## src/rtl/branch_resolve_queue_if.sv

```systemverilog
// ============================================================================
// Module   : branch_resolve_queue_if
// Purpose  : Bundles the fetch-push, execute-resolve, queue-status, BTB-write
//            and redirect signals of branch_resolve_queue.
//            master : fetch/execute side (drives i_*, observes o_*)
//            slave  : the queue itself (observes i_*, drives o_*)
// Revision : 1.0 - initial release
// ============================================================================
`default_nettype none

interface branch_resolve_queue_if #(
  parameter int DEPTH       = 4,
  parameter int N           = 4,
  parameter int INDEX_WIDTH = 2,
  parameter int BIA_WIDTH   = 60,
  parameter int ADDR_WIDTH  = 64
);
  localparam int c_WAY_W = $clog2(N);
  localparam int c_CNT_W = $clog2(DEPTH) + 1;

  // fetch push
  logic                   i_push;
  logic [ADDR_WIDTH-1:0]  i_push_pc;
  logic                   i_push_hit;
  logic [c_WAY_W-1:0]     i_push_way;
  logic [ADDR_WIDTH-1:0]  i_push_pred_target;
  // execute resolve
  logic                   i_resolve;
  logic                   i_is_branch;
  logic                   i_taken;
  logic [ADDR_WIDTH-1:0]  i_actual_target;
  // queue status
  logic                   o_full;
  logic                   o_empty;
  logic [c_CNT_W-1:0]     o_count;
  // BTB write
  logic                   o_btb_update;
  logic [ADDR_WIDTH-1:0]  o_target_addr;
  logic [c_WAY_W-1:0]     o_way_write;
  logic [BIA_WIDTH-1:0]   o_bia_write;
  logic [INDEX_WIDTH-1:0] o_index_write;
  // PC-select redirect
  logic                   o_mispredict;
  logic [ADDR_WIDTH-1:0]  o_redirect_pc;

  modport master (
    output i_push, i_push_pc, i_push_hit, i_push_way, i_push_pred_target,
    output i_resolve, i_is_branch, i_taken, i_actual_target,
    input  o_full, o_empty, o_count,
    input  o_btb_update, o_target_addr, o_way_write, o_bia_write, o_index_write,
    input  o_mispredict, o_redirect_pc
  );

  modport slave (
    input  i_push, i_push_pc, i_push_hit, i_push_way, i_push_pred_target,
    input  i_resolve, i_is_branch, i_taken, i_actual_target,
    output o_full, o_empty, o_count,
    output o_btb_update, o_target_addr, o_way_write, o_bia_write, o_index_write,
    output o_mispredict, o_redirect_pc
  );
endinterface

`default_nettype wire

```

## src/rtl/branch_resolve_queue.sv

```systemverilog
// ============================================================================
// Module   : branch_resolve_queue
// Purpose  : In-order queue of BTB lookup metadata (one entry per fetched
//            instruction). Fetch pushes {pc, hit, way, predicted target};
//            execute pops the head on resolution, which produces the BTB
//            write (1-cycle latency) and a one-cycle mispredict/redirect.
// Ports    : i_clk     - clock, rising edge
//            i_arst_n  - asynchronous reset, active-low
//            i_flush   - drop all queued entries
//            i_stall   - blocks resolve, holds pending BTB update
//            bus       - branch_resolve_queue_if.slave (push/resolve inputs,
//                        status, BTB write and redirect outputs)
// Revision : 1.0 - initial release
// ============================================================================
`default_nettype none

module branch_resolve_queue #(
  parameter int DEPTH       = 4,
  parameter int N           = 4,
  parameter int INDEX_WIDTH = 2,
  parameter int BIA_WIDTH   = 60,
  parameter int ADDR_WIDTH  = 64
) (
  input  logic                  i_clk,
  input  logic                  i_arst_n,
  input  logic                  i_flush,
  input  logic                  i_stall,
  branch_resolve_queue_if.slave bus
);
  localparam int c_PTR_W = $clog2(DEPTH);
  localparam int c_CNT_W = c_PTR_W + 1;
  localparam int c_WAY_W = $clog2(N);

  // entry storage (no reset needed: validity is tracked by the pointers)
  logic [ADDR_WIDTH-1:0] r_pc   [DEPTH];
  logic [ADDR_WIDTH-1:0] r_pred [DEPTH];
  logic [c_WAY_W-1:0]    r_way  [DEPTH];
  logic [DEPTH-1:0]      r_hit;

  logic [c_PTR_W-1:0]    r_rd_ptr;
  logic [c_PTR_W-1:0]    r_wr_ptr;
  logic [c_CNT_W-1:0]    r_count;

  logic                   r_btb_update;
  logic [ADDR_WIDTH-1:0]  r_target_addr;
  logic [c_WAY_W-1:0]     r_way_write;
  logic [BIA_WIDTH-1:0]   r_bia_write;
  logic [INDEX_WIDTH-1:0] r_index_write;
  logic                   r_mispredict;
  logic [ADDR_WIDTH-1:0]  r_redirect_pc;

  logic                  w_full;
  logic                  w_empty;
  logic                  w_pop;
  logic                  w_push;
  logic                  w_br_taken;
  logic                  w_mis_now;
  logic [ADDR_WIDTH-1:0] w_head_pc;
  logic [ADDR_WIDTH-1:0] w_head_pred;
  logic [c_WAY_W-1:0]    w_head_way;
  logic                  w_head_hit;
  logic [ADDR_WIDTH-1:0] w_redirect;

  assign w_full      = (r_count == c_CNT_W'(DEPTH));
  assign w_empty     = (r_count == '0);
  assign w_head_pc   = r_pc[r_rd_ptr];
  assign w_head_pred = r_pred[r_rd_ptr];
  assign w_head_way  = r_way[r_rd_ptr];
  assign w_head_hit  = r_hit[r_rd_ptr];

  assign w_pop      = bus.i_resolve & ~w_empty & ~i_stall;
  assign w_br_taken = bus.i_is_branch & bus.i_taken;

  // A BTB hit means "predicted taken"; a hit on a non-branch is an aliased
  // entry that steered fetch down a bogus path.
  always_comb begin
    w_mis_now = 1'b0;
    if (w_pop) begin
      if (bus.i_is_branch) begin
        w_mis_now = (bus.i_taken != w_head_hit) |
                    (bus.i_taken & w_head_hit & (bus.i_actual_target != w_head_pred));
      end else begin
        w_mis_now = w_head_hit;
      end
    end
  end

  // Younger entries are wrong-path once a mispredict is detected, so a push
  // in that cycle is dropped along with them.
  assign w_push = bus.i_push & ~w_full & ~i_flush & ~w_mis_now;

  assign w_redirect = w_br_taken ? bus.i_actual_target
                                 : w_head_pc + ADDR_WIDTH'(4);

  always_ff @(posedge i_clk or negedge i_arst_n) begin
    if (!i_arst_n) begin
      r_rd_ptr <= '0;
      r_wr_ptr <= '0;
      r_count  <= '0;
    end else if (i_flush | w_mis_now) begin
      // Empty the queue by catching the read pointer up to the write pointer.
      r_rd_ptr <= r_wr_ptr;
      r_count  <= '0;
    end else begin
      if (w_push) r_wr_ptr <= r_wr_ptr + c_PTR_W'(1);
      if (w_pop)  r_rd_ptr <= r_rd_ptr + c_PTR_W'(1);
      r_count <= r_count + c_CNT_W'(w_push) - c_CNT_W'(w_pop);
    end
  end

  always_ff @(posedge i_clk) begin
    if (w_push) begin
      r_pc[r_wr_ptr]   <= bus.i_push_pc;
      r_pred[r_wr_ptr] <= bus.i_push_pred_target;
      r_way[r_wr_ptr]  <= bus.i_push_way;
      r_hit[r_wr_ptr]  <= bus.i_push_hit;
    end
  end

  // BTB write port. Under stall the BTB ignores writes, so a pending update
  // is held until the pipeline moves again.
  always_ff @(posedge i_clk or negedge i_arst_n) begin
    if (!i_arst_n) begin
      r_btb_update  <= 1'b0;
      r_target_addr <= '0;
      r_way_write   <= '0;
      r_bia_write   <= '0;
      r_index_write <= '0;
    end else if (w_pop & w_br_taken) begin
      r_btb_update  <= 1'b1;
      r_target_addr <= bus.i_actual_target;
      r_way_write   <= w_head_way;
      r_bia_write   <= w_head_pc[ADDR_WIDTH-1 -: BIA_WIDTH];
      r_index_write <= w_head_pc[ADDR_WIDTH-BIA_WIDTH-1 -: INDEX_WIDTH];
    end else if (!i_stall) begin
      r_btb_update  <= 1'b0;
    end
  end

  always_ff @(posedge i_clk or negedge i_arst_n) begin
    if (!i_arst_n) begin
      r_mispredict  <= 1'b0;
      r_redirect_pc <= '0;
    end else begin
      r_mispredict <= w_mis_now;
      if (w_mis_now) r_redirect_pc <= w_redirect;
    end
  end

  assign bus.o_full        = w_full;
  assign bus.o_empty       = w_empty;
  assign bus.o_count       = r_count;
  assign bus.o_btb_update  = r_btb_update;
  assign bus.o_target_addr = r_target_addr;
  assign bus.o_way_write   = r_way_write;
  assign bus.o_bia_write   = r_bia_write;
  assign bus.o_index_write = r_index_write;
  assign bus.o_mispredict  = r_mispredict;
  assign bus.o_redirect_pc = r_redirect_pc;

endmodule

`default_nettype wire

```

## src/flat_wrapper.sv

```systemverilog
// flat-port wrapper written by rule: the top's interface ports become plain ports
module branch_resolve_queue_flat 
#(
  parameter int DEPTH       = 4,
  parameter int N           = 4,
  parameter int INDEX_WIDTH = 2,
  parameter int BIA_WIDTH   = 60,
  parameter int ADDR_WIDTH  = 64
)
  (i_clk, i_arst_n, i_flush, i_stall, bus_i_push, bus_i_push_pc, bus_i_push_hit, bus_i_push_way, bus_i_push_pred_target, bus_i_resolve, bus_i_is_branch, bus_i_taken, bus_i_actual_target, bus_o_full, bus_o_empty, bus_o_count, bus_o_btb_update, bus_o_target_addr, bus_o_way_write, bus_o_bia_write, bus_o_index_write, bus_o_mispredict, bus_o_redirect_pc);
  branch_resolve_queue_if #(.DEPTH(DEPTH), .N(N), .INDEX_WIDTH(INDEX_WIDTH), .BIA_WIDTH(BIA_WIDTH), .ADDR_WIDTH(ADDR_WIDTH)) bus_i ();
  input  logic i_clk;
  input  logic i_arst_n;
  input  logic i_flush;
  input  logic i_stall;
  input wire logic [$bits(bus_i.i_push)-1:0] bus_i_push;
  input wire logic [$bits(bus_i.i_push_pc)-1:0] bus_i_push_pc;
  input wire logic [$bits(bus_i.i_push_hit)-1:0] bus_i_push_hit;
  input wire logic [$bits(bus_i.i_push_way)-1:0] bus_i_push_way;
  input wire logic [$bits(bus_i.i_push_pred_target)-1:0] bus_i_push_pred_target;
  input wire logic [$bits(bus_i.i_resolve)-1:0] bus_i_resolve;
  input wire logic [$bits(bus_i.i_is_branch)-1:0] bus_i_is_branch;
  input wire logic [$bits(bus_i.i_taken)-1:0] bus_i_taken;
  input wire logic [$bits(bus_i.i_actual_target)-1:0] bus_i_actual_target;
  output wire logic [$bits(bus_i.o_full)-1:0] bus_o_full;
  output wire logic [$bits(bus_i.o_empty)-1:0] bus_o_empty;
  output wire logic [$bits(bus_i.o_count)-1:0] bus_o_count;
  output wire logic [$bits(bus_i.o_btb_update)-1:0] bus_o_btb_update;
  output wire logic [$bits(bus_i.o_target_addr)-1:0] bus_o_target_addr;
  output wire logic [$bits(bus_i.o_way_write)-1:0] bus_o_way_write;
  output wire logic [$bits(bus_i.o_bia_write)-1:0] bus_o_bia_write;
  output wire logic [$bits(bus_i.o_index_write)-1:0] bus_o_index_write;
  output wire logic [$bits(bus_i.o_mispredict)-1:0] bus_o_mispredict;
  output wire logic [$bits(bus_i.o_redirect_pc)-1:0] bus_o_redirect_pc;
  assign bus_i.i_push = bus_i_push;
  assign bus_i.i_push_pc = bus_i_push_pc;
  assign bus_i.i_push_hit = bus_i_push_hit;
  assign bus_i.i_push_way = bus_i_push_way;
  assign bus_i.i_push_pred_target = bus_i_push_pred_target;
  assign bus_i.i_resolve = bus_i_resolve;
  assign bus_i.i_is_branch = bus_i_is_branch;
  assign bus_i.i_taken = bus_i_taken;
  assign bus_i.i_actual_target = bus_i_actual_target;
  assign bus_o_full = bus_i.o_full;
  assign bus_o_empty = bus_i.o_empty;
  assign bus_o_count = bus_i.o_count;
  assign bus_o_btb_update = bus_i.o_btb_update;
  assign bus_o_target_addr = bus_i.o_target_addr;
  assign bus_o_way_write = bus_i.o_way_write;
  assign bus_o_bia_write = bus_i.o_bia_write;
  assign bus_o_index_write = bus_i.o_index_write;
  assign bus_o_mispredict = bus_i.o_mispredict;
  assign bus_o_redirect_pc = bus_i.o_redirect_pc;
  branch_resolve_queue #(.DEPTH(DEPTH), .N(N), .INDEX_WIDTH(INDEX_WIDTH), .BIA_WIDTH(BIA_WIDTH), .ADDR_WIDTH(ADDR_WIDTH)) u_core (.i_clk(i_clk), .i_arst_n(i_arst_n), .i_flush(i_flush), .i_stall(i_stall), .bus(bus_i));
endmodule
```

## config.mk

```make
export PLATFORM = ihp-sg13g2
export DESIGN_NAME = branch_resolve_queue_flat
export DESIGN_NICKNAME = d
export VERILOG_FILES = /design/src/rtl/branch_resolve_queue_if.sv /design/src/rtl/branch_resolve_queue.sv /design/src/flat_wrapper.sv
export SDC_FILE = /design/constraint.sdc
export NUM_CORES = 1
export LEC_CHECK = 0
export BUFFER_PORTS_ARGS = -buffer_cell sg13g2_buf_2
export CAP_MARGIN = 0
export CORE_ASPECT_RATIO = 1.25
export CORE_UTILIZATION = 30
export CTS_BUF_LIST = sg13g2_buf_16
export DETAILED_ROUTE_END_ITERATION = 6
export PLACE_DENSITY_LB_ADDON = 0.12
export SLEW_MARGIN = 20
export SYNTH_ARGS = -nofsm -noshare
export SYNTH_HDL_FRONTEND = slang
export SYNTH_SLANG_ARGS = --single-unit
```

## constraint.sdc

```tcl
create_clock -name i_clk -period 4.53 [get_ports i_clk]
set_input_delay 0.453 -clock i_clk [delete_from_list [all_inputs] [get_ports i_clk]]
set_output_delay 0.453 -clock i_clk [all_outputs]
set_load 0.02 [all_outputs]
```

==> results.cfg, run 1 <==
[worst_setup_path]
r2r_start = u_core.r_rd_ptr[1]
crit_path_start_kind = register
slowest_delay_ns = 0.46
critPathKind = register to register
r2r_setup_slack_ns = 0.69
cp_max_fo = 8
cp.required_ns = 4.77
crit_slowest_cell = nand4_1
cp-end-kind = register
rr_endpoint = u_core.r_pc[0][43]
ff2ff_path_depth = 14
path_cells = buf_2 > buf_1 > buf_1 > mux4_1 > xnor2_1 > nand4_1 > nor3_1 > and4_1 > a221oi_1 > nor4_1 > buf_2 > buf_2 > buf_1 > mux2_1
cp.arrival_ns = 4.08

[synthesis]
synthCells = 2386
ys_ff_latch = 725
synth_flop_cell = dfrbpq_1
yosys-top-cells-area = dfrbpq_1 57%, mux2_1 22%, mux4_1 6.8%, xnor2_1 1.4%, buf_16 1.3%
synth_common_cells = 752 x mux2_1, 725 x dfrbpq_1, 111 x mux4_1
synthMuxAreaShare_pct = 28.7
ys.warnings.count = 1
syn_area_per_cell_sq_um = 26.1
yosys.cell_count.top_type = mux2_1
synth_top_cell_by_area = dfrbpq_1
seq_area_frac_synth_pct = 57.0
synthXorXnorAreaFrac_pct = 2.45
synth_top_area_share_pct = 57.0
netlist_area_sq_mm = 0.0623
synth_comb_area_leader = multiplexers
yosys.area_share.simple_pct = 4.62
synth_cell_types = 36
synth_compound_area_share_pct = 2.13

[clock_network]
clockBufferDepth = 3
htree_num_levels = 4
insertion_delay_ns = 0.37
cts_tree = done
numClockSinks = 725
cts-buffers-inserted = 108
ctsHoldBuffers = 0
cts.clk_slew.worst_paths_ns = 0.03
cts-resized-gates = 0
postCtsSetupBuffers = 0
ctsRootBufferMaster = buf_16

[finish]
fin_nets = 3675
antenna_cells = 0
final_cell_area_sq_mm = 0.0739
nFillCells = 12600
syn_to_final_growth_pct = 18.7
final_util_pct = 35.9
drive_above_1_share_pct = 16.3

[sta]
fanout_violations = 1
maxSlewHeadroom_pct = 64.6
fmax_ghz = 0.260
maxSlewViolCount = 0
rsz0062_at_grt = false
fin_skew_ns = 0.0149
min_period_over_period_pct = 84.8
fin_tns_setup_ns = 0
setup_viol_count_final = 0
min_period_ns = 3.84
hold_viol_final = 0
fin_ws_ns = 0.690
tightestPinTransition_ns = 0.888

[floorplanning]
taps = 0
die-area_sq_mm = 0.241
io_pins = 402
die_h_microns = 544
initial_core_util_pct = 30.2
core-area_sq_mm = 0.206
num_rows = 134
die_x_microns = 443

[placement]
io_buffer_count = 401
pre_cts_slack_ns = 0.587
dpl_cell_area_sq_mm = 0.0688
dpl.hpwl_mm = 135
gp_congestion = 0.522

[route]
vias_per_cell = 6.08
drtIter0Drc = 1016
wl_metal2_mm = 84.3
dr_wl_metal4_mm = 1.57
dr_wl_metal3_mm = 80.0
vias = 21100
antenna_left = 0
route.detailed.drc = 0
dr.pass1.iters = 5
routedWlPerCell_microns = 47.7
wl_mm = 166

[global_route]
grt_pass1_vias = 23600
grt_pass1_wl_mm = 227
antenna_found_initial = 5
gr-usage-all-layers_pct = 8.81
overflow = 0
grt_max_degree = 17

[hold_path]
hold_path_end = u_core.bus.o_btb_update
holdPathStages = 2
holdCritPathClass = input pin to register
hp-start = i_stall

[power]
ir_drop_mv = 10.4
powerDensity_mw_per_mm2 = 369
power_leakage_nw = 8760

[outcome]
violations = max-fanout violations
status = finished, violations left

[run]
drv_cap = 0
==> sequential cells by signal (all words and copies together), names as in the netlist, 3 cells and up <==
name,flops
u_core.bus.o_bia_write,60
u_core.r_way,8
u_core.bus.o_target_addr,64
u_core.bus.o_count,3
u_core.bus.o_redirect_pc,64
u_core.r_pred,256
u_core.r_hit,4
u_core.r_pc,256
==> through the flow <==
step / hold WS (ns) / power (mW) / instances
final: 0.285 / 27.3 / 3476
after detailed placement: 0.282 / 21.8 / 3362
after global placement: 0.295 / 21.7 / 3362
after floorplan: 0.297 / 19.4 / 2909
after CTS: 0.171 / 27.5 / 3476
after global routing: 0.167 / 28.4 / 3476
==> critical path: cells and delay by family, from the launching register on <==
| kind | cells | cell delay, ns |
|---|---|---|
| buffers and inverters | 6 | 1.31 |
| and+or+nand+nor | 4 | 1.15 |
| muxes | 2 | 0.44 |
| xor gates and xnor gates | 1 | 0.35 |
| DFF | 1 | 0.26 |
| AOI/OAI and AO/OA | 1 | 0.19 |
==> final cells by class <==
cell class	instances	area, sq um	share of cell area (%)
clock buffers	113	5130	6.93
clock inverters	1	10.9	0.0147
inverters	40	220	0.297
multi-input cells	1420	23600	31.9
flip-flops and latches	725	35500	48.0
tie cells	524	3800	5.14
repair buffers	653	5640	7.63
==> cells by family after synthesis <==
kind of cell,Yosys count
muxes,863
DFF,725
and+or+nand+nor,316
buffers and inverters,240
AOI/OAI and AO/OA,136
xor gates and xnor gates,105
other,1
==> worst max path at each step <==
stage	endpoint	slack [ns]	cells after the start	startpoint
floorplan	u_core.r_pred[3][56]	2.28	15	bus_i_taken
global placement	u_core.r_pc[0][13]	0.69	14	u_core.r_rd_ptr[1]
detailed placement	u_core.r_pc[0][43]	0.59	14	u_core.r_rd_ptr[1]
CTS	u_core.r_pc[0][43]	0.60	14	u_core.r_rd_ptr[1]
global route	u_core.r_pc[0][43]	0.38	14	u_core.r_rd_ptr[1]
finish	u_core.r_pc[0][43]	0.69	14	u_core.r_rd_ptr[1]
==> where the power goes <==
group / total, mW / internal, mW / switching [mW]
Clock: 5.64 / 3.62 / 2.01
Combinational: 7.51 / 3.94 / 3.57
Sequential: 14.1 / 12.9 / 1.22
Total: 27.3 / 20.5 / 6.79
==> metal layers <==
metal	track usage, %	vias to the layer above	share of wire, %
Metal1	-	10900	-
Metal2	20.1	9987	51
Metal4	0.0672	8	0.94
Metal5	0	-	0.028
Metal3	15.4	201	48
==> cells in the final DEF, fill, tap and decap left out, drive strengths merged, types with 50 or more instances in the layout <==
cell | netlist | routed
xnor2 | 60 | 60
mux2 | 752 | 752
buf | 200 | 766
dfrbpq | 725 | 725
tiehi | 1 | 524
a21oi | 50 | 50
nand2 | 82 | 82
o21ai | 59 | 59
nor2 | 52 | 52
mux4 | 111 | 111
No activity file was read; power rests on OpenSTA's default activity.
==> run 2, diff against run 1 <==
==> constraint.sdc (replaced) <==
create_clock -name i_clk -period 3.5 [get_ports i_clk]
set_input_delay 0.35 -clock i_clk [delete_from_list [all_inputs] [get_ports i_clk]]
set_output_delay 0.35 -clock i_clk [all_outputs]
set_load 0.02 [all_outputs]
==> results.cfg, run 2 (synthesized netlist as in run 1, its figures left out) <==
[worst_setup_path]
cp-end-kind = register
cp_top_family = buffers and inverters
r2r_setup_slack_ns = 0.21
cp.required_ns = 3.74
path_cells = buf_2 > buf_4 > buf_1 > mux4_1 > xnor2_1 > nand4_1 > nor3_2 > and4_1 > a221oi_1 > buf_8 > nor4_2 > buf_4 > buf_8 > buf_1 > mux2_1
cp_num_buf_inv = 7
critPathKind = register to register
slowest_delay_ns = 0.38
crit_slowest_cell = nand4_1
crit_path_start_kind = register
cp_max_fo = 8
startpoint = u_core.r_rd_ptr[1]
r2r_start = u_core.r_rd_ptr[1]
cp.arrival_ns = 3.53

[finish]
nFillCells = 12600
final_cell_mix = 752 x mux2_1, 724 x dfrbpq_1, 524 x tiehi, 455 x buf_2, 148 x buf_1
drive_above_1_share_pct = 18.6
syn_to_final_growth_pct = 20.3
fin_nets = 3694
multi_input_area_sq_mm = 0.0236
final_common_cell = mux2_1
seqCellArea_sq_mm = 0.0355
top_regs = u_core.r_pc x256, u_core.r_pred x256

[floorplanning]
die_x_microns = 443
initial_core_util_pct = 30.2
num_rows = 134
die-area_sq_mm = 0.241
die_h_microns = 544
core-area_sq_mm = 0.206
taps = 0
io_pins = 402

[placement]
pre_cts_slack_ns = -0.142
gp_congestion = 0.515
io_buffer_count = 401
dpl.hpwl_mm = 136

[sta]
min_period_ns = 3.29
maxSlewHeadroom_pct = 82.2
rsz0062_at_grt = false
fin_ws_ns = 0.215
min_period_over_period_pct = 93.9
fin_tns_setup_ns = 0
maxSlewViolCount = 0
tightestPinTransition_ns = 0.446
hold_ws_ns = 0.185
fmax_ghz = 0.304
hold_viol_final = 0
setup_viol_count_final = 0
fin_skew_ns = 0.0136
fanout_violations = 1

[global_route]
grt_pass1_vias = 23800
grt_max_degree = 17
overflow = 0
antenna_found_initial = 7
gr-usage-all-layers_pct = 8.89
grt_pass1_wl_mm = 229

[clock_network]
ctsHoldBuffers = 0
cts-buffers-inserted = 108
ctsRootBufferMaster = buf_16
numClockSinks = 725
htree_num_levels = 4
cts_tree = done
clockBufferDepth = 3
postCtsSetupBuffers = 0
cts.clk_slew.worst_paths_ns = 0.03
insertion_delay_ns = 0.37

[route]
wl_mm = 168
antenna_left = 0
wl_metal2_mm = 85.9
routedWlPerCell_microns = 48.0
dr_wl_metal3_mm = 79.7
dr_wl_metal4_mm = 1.91
vias = 21500
dr.pass1.iters = 5
route.detailed.drc = 0
vias_per_cell = 6.15
drtIter0Drc = 1017

[power]
ir_drop_mv = 7.32
powerDensity_mw_per_mm2 = 474
power_leakage_nw = 8740

[hold_path]
holdCritPathClass = input pin to register
hp-start = i_stall

[run]
drv_cap = 0

[outcome]
violations = max-fanout violations
status = finished, violations left
run 2: stage by stage:
step	power, mW	cells	instance area, sq um	util (%)
3_5_place_dp	28.4	3381	69700	33.8
5_1_grt	37.0	3495	74900	36.3
3_3_place_gp	28.3	3381	69700	33.8
4_1_cts	35.8	3495	74900	36.3
6_report	35.5	3496	74900	36.3
2_1_floorplan	25.0	2909	66100	-
run 2: worst paths after layout:
path | endpoint | depth (start not counted)
max | u_core.r_pc[2][48] | 15
min | u_core.bus.o_btb_update | 2
max reg2reg | u_core.r_pc[2][48] | 15
min reg2reg | u_core.bus.o_redirect_pc[58] | 2
max in group asynchronous | u_core.bus.o_redirect_pc[15] | 5
min in group asynchronous | u_core.bus.o_redirect_pc[39] | 1
run 2: metal layers:
layer / up-vias / track usage, % / part of all wire, %
Metal3: 219 / 15.3 / 47
Metal2: 10300 / 20.5 / 51
Metal5: - / 0.0564 / 0.18
Metal1: 11000 / - / -
Metal4: 14 / 0.176 / 1.1
run 2: power breakdown:
part | switching (mW) | internal [mW]
clock network | 2.59 | 4.69
logic | 4.68 | 5.30
registers | 1.57 | 16.7
run 2: layout make-up:
cell class / instances / area share (%)
multi-input combinational: 1420 / 31.5
timing repair buffer: 672 / 8.79
inverter: 40 / 0.293
tie: 524 / 5.08
clock buffer: 113 / 6.84
antenna: 1 / 0.00727
clock inverter: 1 / 0.0145
sequential: 725 / 47.4
run 2: timing repair:
| action | CTS | global route |
|---|---|---|
| pin swaps | 2 | 2 |
| endpoints found under the setup margin | 181 | 23 |
| resized for setup | 5 | 1 |
run 2: worst reg2reg max path, stage by stage (launching register included):
cell	delay, ns
dfrbpq_2	0.25
buf_2	0.18
buf_4	0.18
buf_1	0.16
mux4_1	0.19
xnor2_1	0.31
nand4_1	0.39
nor3_2	0.19
and4_1	0.19
a221oi_1	0.11
buf_8	0.12
nor4_2	0.18
buf_4	0.20
buf_8	0.11
buf_1	0.19
mux2_1	0.20
==> run 3, diff against run 2 <==
--- a/config.mk
+++ b/config.mk
@@ -5,12 +5,14 @@
 export SDC_FILE = /design/constraint.sdc
 export NUM_CORES = 1
 export LEC_CHECK = 0
+export ABC_AREA = 1
 export BUFFER_PORTS_ARGS = -buffer_cell sg13g2_buf_2
 export CAP_MARGIN = 0
 export CORE_ASPECT_RATIO = 1.25
 export CORE_UTILIZATION = 30
 export CTS_BUF_LIST = sg13g2_buf_16
 export DETAILED_ROUTE_END_ITERATION = 6
+export HOLD_SLACK_MARGIN = 0.12
 export PLACE_DENSITY_LB_ADDON = 0.12
 export SLEW_MARGIN = 20
 export SYNTH_ARGS = -nofsm -noshare
==> results.cfg, run 3 <==
[power]
p_int_mw = 24.8
seqPwrFrac_pct = 50.9
ir_drop_mv = 32.3
combinationalPowerShare_pct = 28.2
p_clk_share_pct = 20.9
switchingPower_mw = 10.1
power_leakage_nw = 8530
p_total_mw = 35.0
swShare_pct = 29.0
powerDensity_mw_per_mm2 = 443

[floorplanning]
num_rows = 135
die_h_microns = 547
taps = 0
io_pins = 402
core-area_sq_mm = 0.209
die-area_sq_mm = 0.244
die_x_microns = 445
initial_core_util_pct = 30.2

[route]
dr.pass1.iters = 5
wl_metal2_mm = 89.0
drtIter0Drc = 1342
vias_per_cell = 5.56
route.detailed.drc = 0
wl_mm = 179
dr_wl_metal3_mm = 85.8
antenna_left = 0
routedWlPerCell_microns = 33.8
dr_wl_metal4_mm = 3.79
vias = 29300

[synthesis]
synth_common_cells = 863 x nand2_1, 750 x o21ai_1, 725 x dfrbpq_1
netlist_area_sq_mm = 0.0630
syn_area_per_cell_sq_um = 16.0
yosys-top-cells-area = dfrbpq_1 56%, o21ai_1 11%, nand2_1 9.9%, a21oi_1 5.6%, inv_1 3.4%
synth_top_cell_by_area = dfrbpq_1
synth_top_area_share_pct = 56.4
ys.warnings.count = 1
synth_cell_types = 34
yosys.cell_count.top_type = nand2_1
synth_flop_cell = dfrbpq_1
ys_ff_latch = 725
synthCells = 3928
seq_area_frac_synth_pct = 56.4

[outcome]
violations = max-fanout violations
status = finished, violations left

[finish]
final_common_cell = nand2_1
final_cell_mix = 861 x nand2_1, 750 x o21ai_1, 723 x dfrbpq_1, 524 x tiehi, 478 x buf_2
drive_above_1_share_pct = 14.4
syn_to_final_growth_pct = 25.2
layoutNonFillerInstCount = 5278
fin_nets = 5475
nFillCells = 13400
top_regs = u_core.r_pc x256, u_core.r_pred x256

[sta]
fanout_violations = 1
fmax_ghz = 0.314
maxSlewHeadroom_pct = 84.0
tightestPinTransition_ns = 0.402
fin_skew_ns = 0.0284
hold_ws_ns = 0.216
min_period_ns = 3.18
fin_ws_ns = 0.319
setup_viol_count_final = 0
min_period_over_period_pct = 90.9
hold_viol_final = 0
maxSlewViolCount = 0

[global_route]
grt_pass1_vias = 30600
grt_use_metal4_pct = 0.153
grt_max_degree = 17
grtUsagemetal2_pct = 21.1
grt_pass1_wl_mm = 252
overflow = 0
gr-usage-all-layers_pct = 9.37
grt-busiest-layer = Metal2
antenna_found_initial = 0
metal3_usage_pct = 16.5

[worst_setup_path]
cp_num_cells = 19
cp.arrival_ns = 3.41
crit_path_start_kind = register
cp_top_family = simple AND/OR/NAND/NOR gates
slowest_delay_ns = 0.35
cp_common_cell = buf_1
cp_num_buf_inv = 8
path_cells = buf_2 > buf_1 > buf_1 > a21oi_1 > a22oi_1 > nor2_1 > nor4_1 > nand4_1 > nor4_2 > nand2_2 > a21oi_2 > nand2_1 > inv_1 > nand3_1 > buf_1 > buf_4 > buf_8 > buf_1 > o21ai_1
ff2ff_path_depth = 19
cp_max_fo = 8
crit_slowest_cell = nand4_1
cp-end-kind = register
cp.required_ns = 3.73
critPathKind = register to register

[hold_path]
holdPathStages = 3
holdCritPathClass = input pin to register

[clock_network]
insertion_delay_ns = 0.37
cts.clk_slew.worst_paths_ns = 0.03
cts_tree = done
ctsRootBufferMaster = buf_16
clockBufferDepth = 3
htree_num_levels = 4
numClockSinks = 725
cts-buffers-inserted = 108

[placement]
dp.cells = 5109
pre_cts_slack_ns = 0.0143
io_buffer_count = 401
dpl.hpwl_mm = 146
gp_congestion = 0.547

[run]
drv_cap = 0
## run 3: cell count changes in the layout (fill, tap and decap cells not counted), moves of 111 or more
cell     previous run  this run
buf_1             148       311
mux2_1            752        31
nand2_1            80       861
mux4_1            111         0
inv_1              39       397
o21ai_1            59       750
a21oi_1            50       389
nor2_1             52       169
## run 3: layout make-up
cell class | count | area (sq um) | share of cell area (%)
diodes | 2 | 10.9 | 0.0138
clock buffers | 113 | 5130 | 6.50
clock inverters | 1 | 10.9 | 0.0138
inverters | 399 | 2180 | 2.77
multi-input cells | 2534 | 22200 | 28.1
flip-flops and latches | 725 | 35500 | 45.0
tie cells | 524 | 3800 | 4.82
repair buffers | 980 | 10100 | 12.7
## run 3: final timing paths
check / startpoint / end / slack [ns]
setup / recovery: u_core.r_rd_ptr[1] / u_core.r_pred[2][57] / 0.32
max in group asynchronous: i_arst_n / u_core.bus.o_redirect_pc[14] / 2.18
min in group asynchronous: i_arst_n / u_core.bus.o_target_addr[3] / 0.31
hold / removal: bus_i_actual_target[51] / u_core.bus.o_target_addr[51] / 0.22
hold reg to reg: u_core.r_wr_ptr[0] / u_core.r_wr_ptr[0] / 0.28
setup reg to reg: u_core.r_rd_ptr[1] / u_core.r_pred[2][57] / 0.32
## run 3: metrics by stage
step / util [%] / TNS, ns / instance area [sq um]
after floorplan: - / 0 / 66800
after global placement: 34.9 / 0 / 72800
after detailed placement: 34.9 / 0 / 72800
after CTS: 37.7 / 0 / 78800
after global routing: 37.7 / -0.0339 / 78900
final: 37.8 / 0 / 78900
## run 3: what timing repair did
item / 4_1_cts / 5_1_grt
hold buffers: 48 / 0
setup endpoints to repair: 2 / 537
cloned: 0 / 0
endpoints found under the hold margin: 134 / 0
pin swaps: 0 / 5
resized for setup: 1 / 19
setup buffers: 0 / 5
## run 3: power groups by stage
stage	combinational [mW]	clock, mW	sequential (mW)
3_5_place_dp	9.95	0	17.9
6_report	9.88	7.30	17.8
2_1_floorplan	5.70	0	18.0
4_1_cts	10.0	7.40	17.8
3_3_place_gp	9.87	0	17.9
5_1_grt	11.2	7.72	18.1
## run 3: routing by layer
layer / part of all wire [%] / vias up
Metal3: 48 / 338
Metal5: 0.0011 / -
Metal4: 2.1 / 2
Metal2: 50 / 13300
Metal1: - / 15700
## run 3: worst reg2reg max path, delay by kind of cell, from the launching register on
| kind | cells | stage delay, ns |
|---|---|---|
| buf+inv | 8 | 1.12 |
| flops | 1 | 0.24 |
| compound gates | 4 | 0.47 |
| simple gates | 7 | 1.21 |
## run 3: cell families after synthesis
family                    after synthesis  share of synthesized area (%)
AOI/OAI and AO/OA                    1220                           18.0
and+or+nand+nor                      1217                           14.8
DFF                                   725                           56.4
buffers and inverters                 668                           8.48
xor gates and xnor gates               66                           1.52
muxes                                  31                          0.893
other                                   1                         0.0115
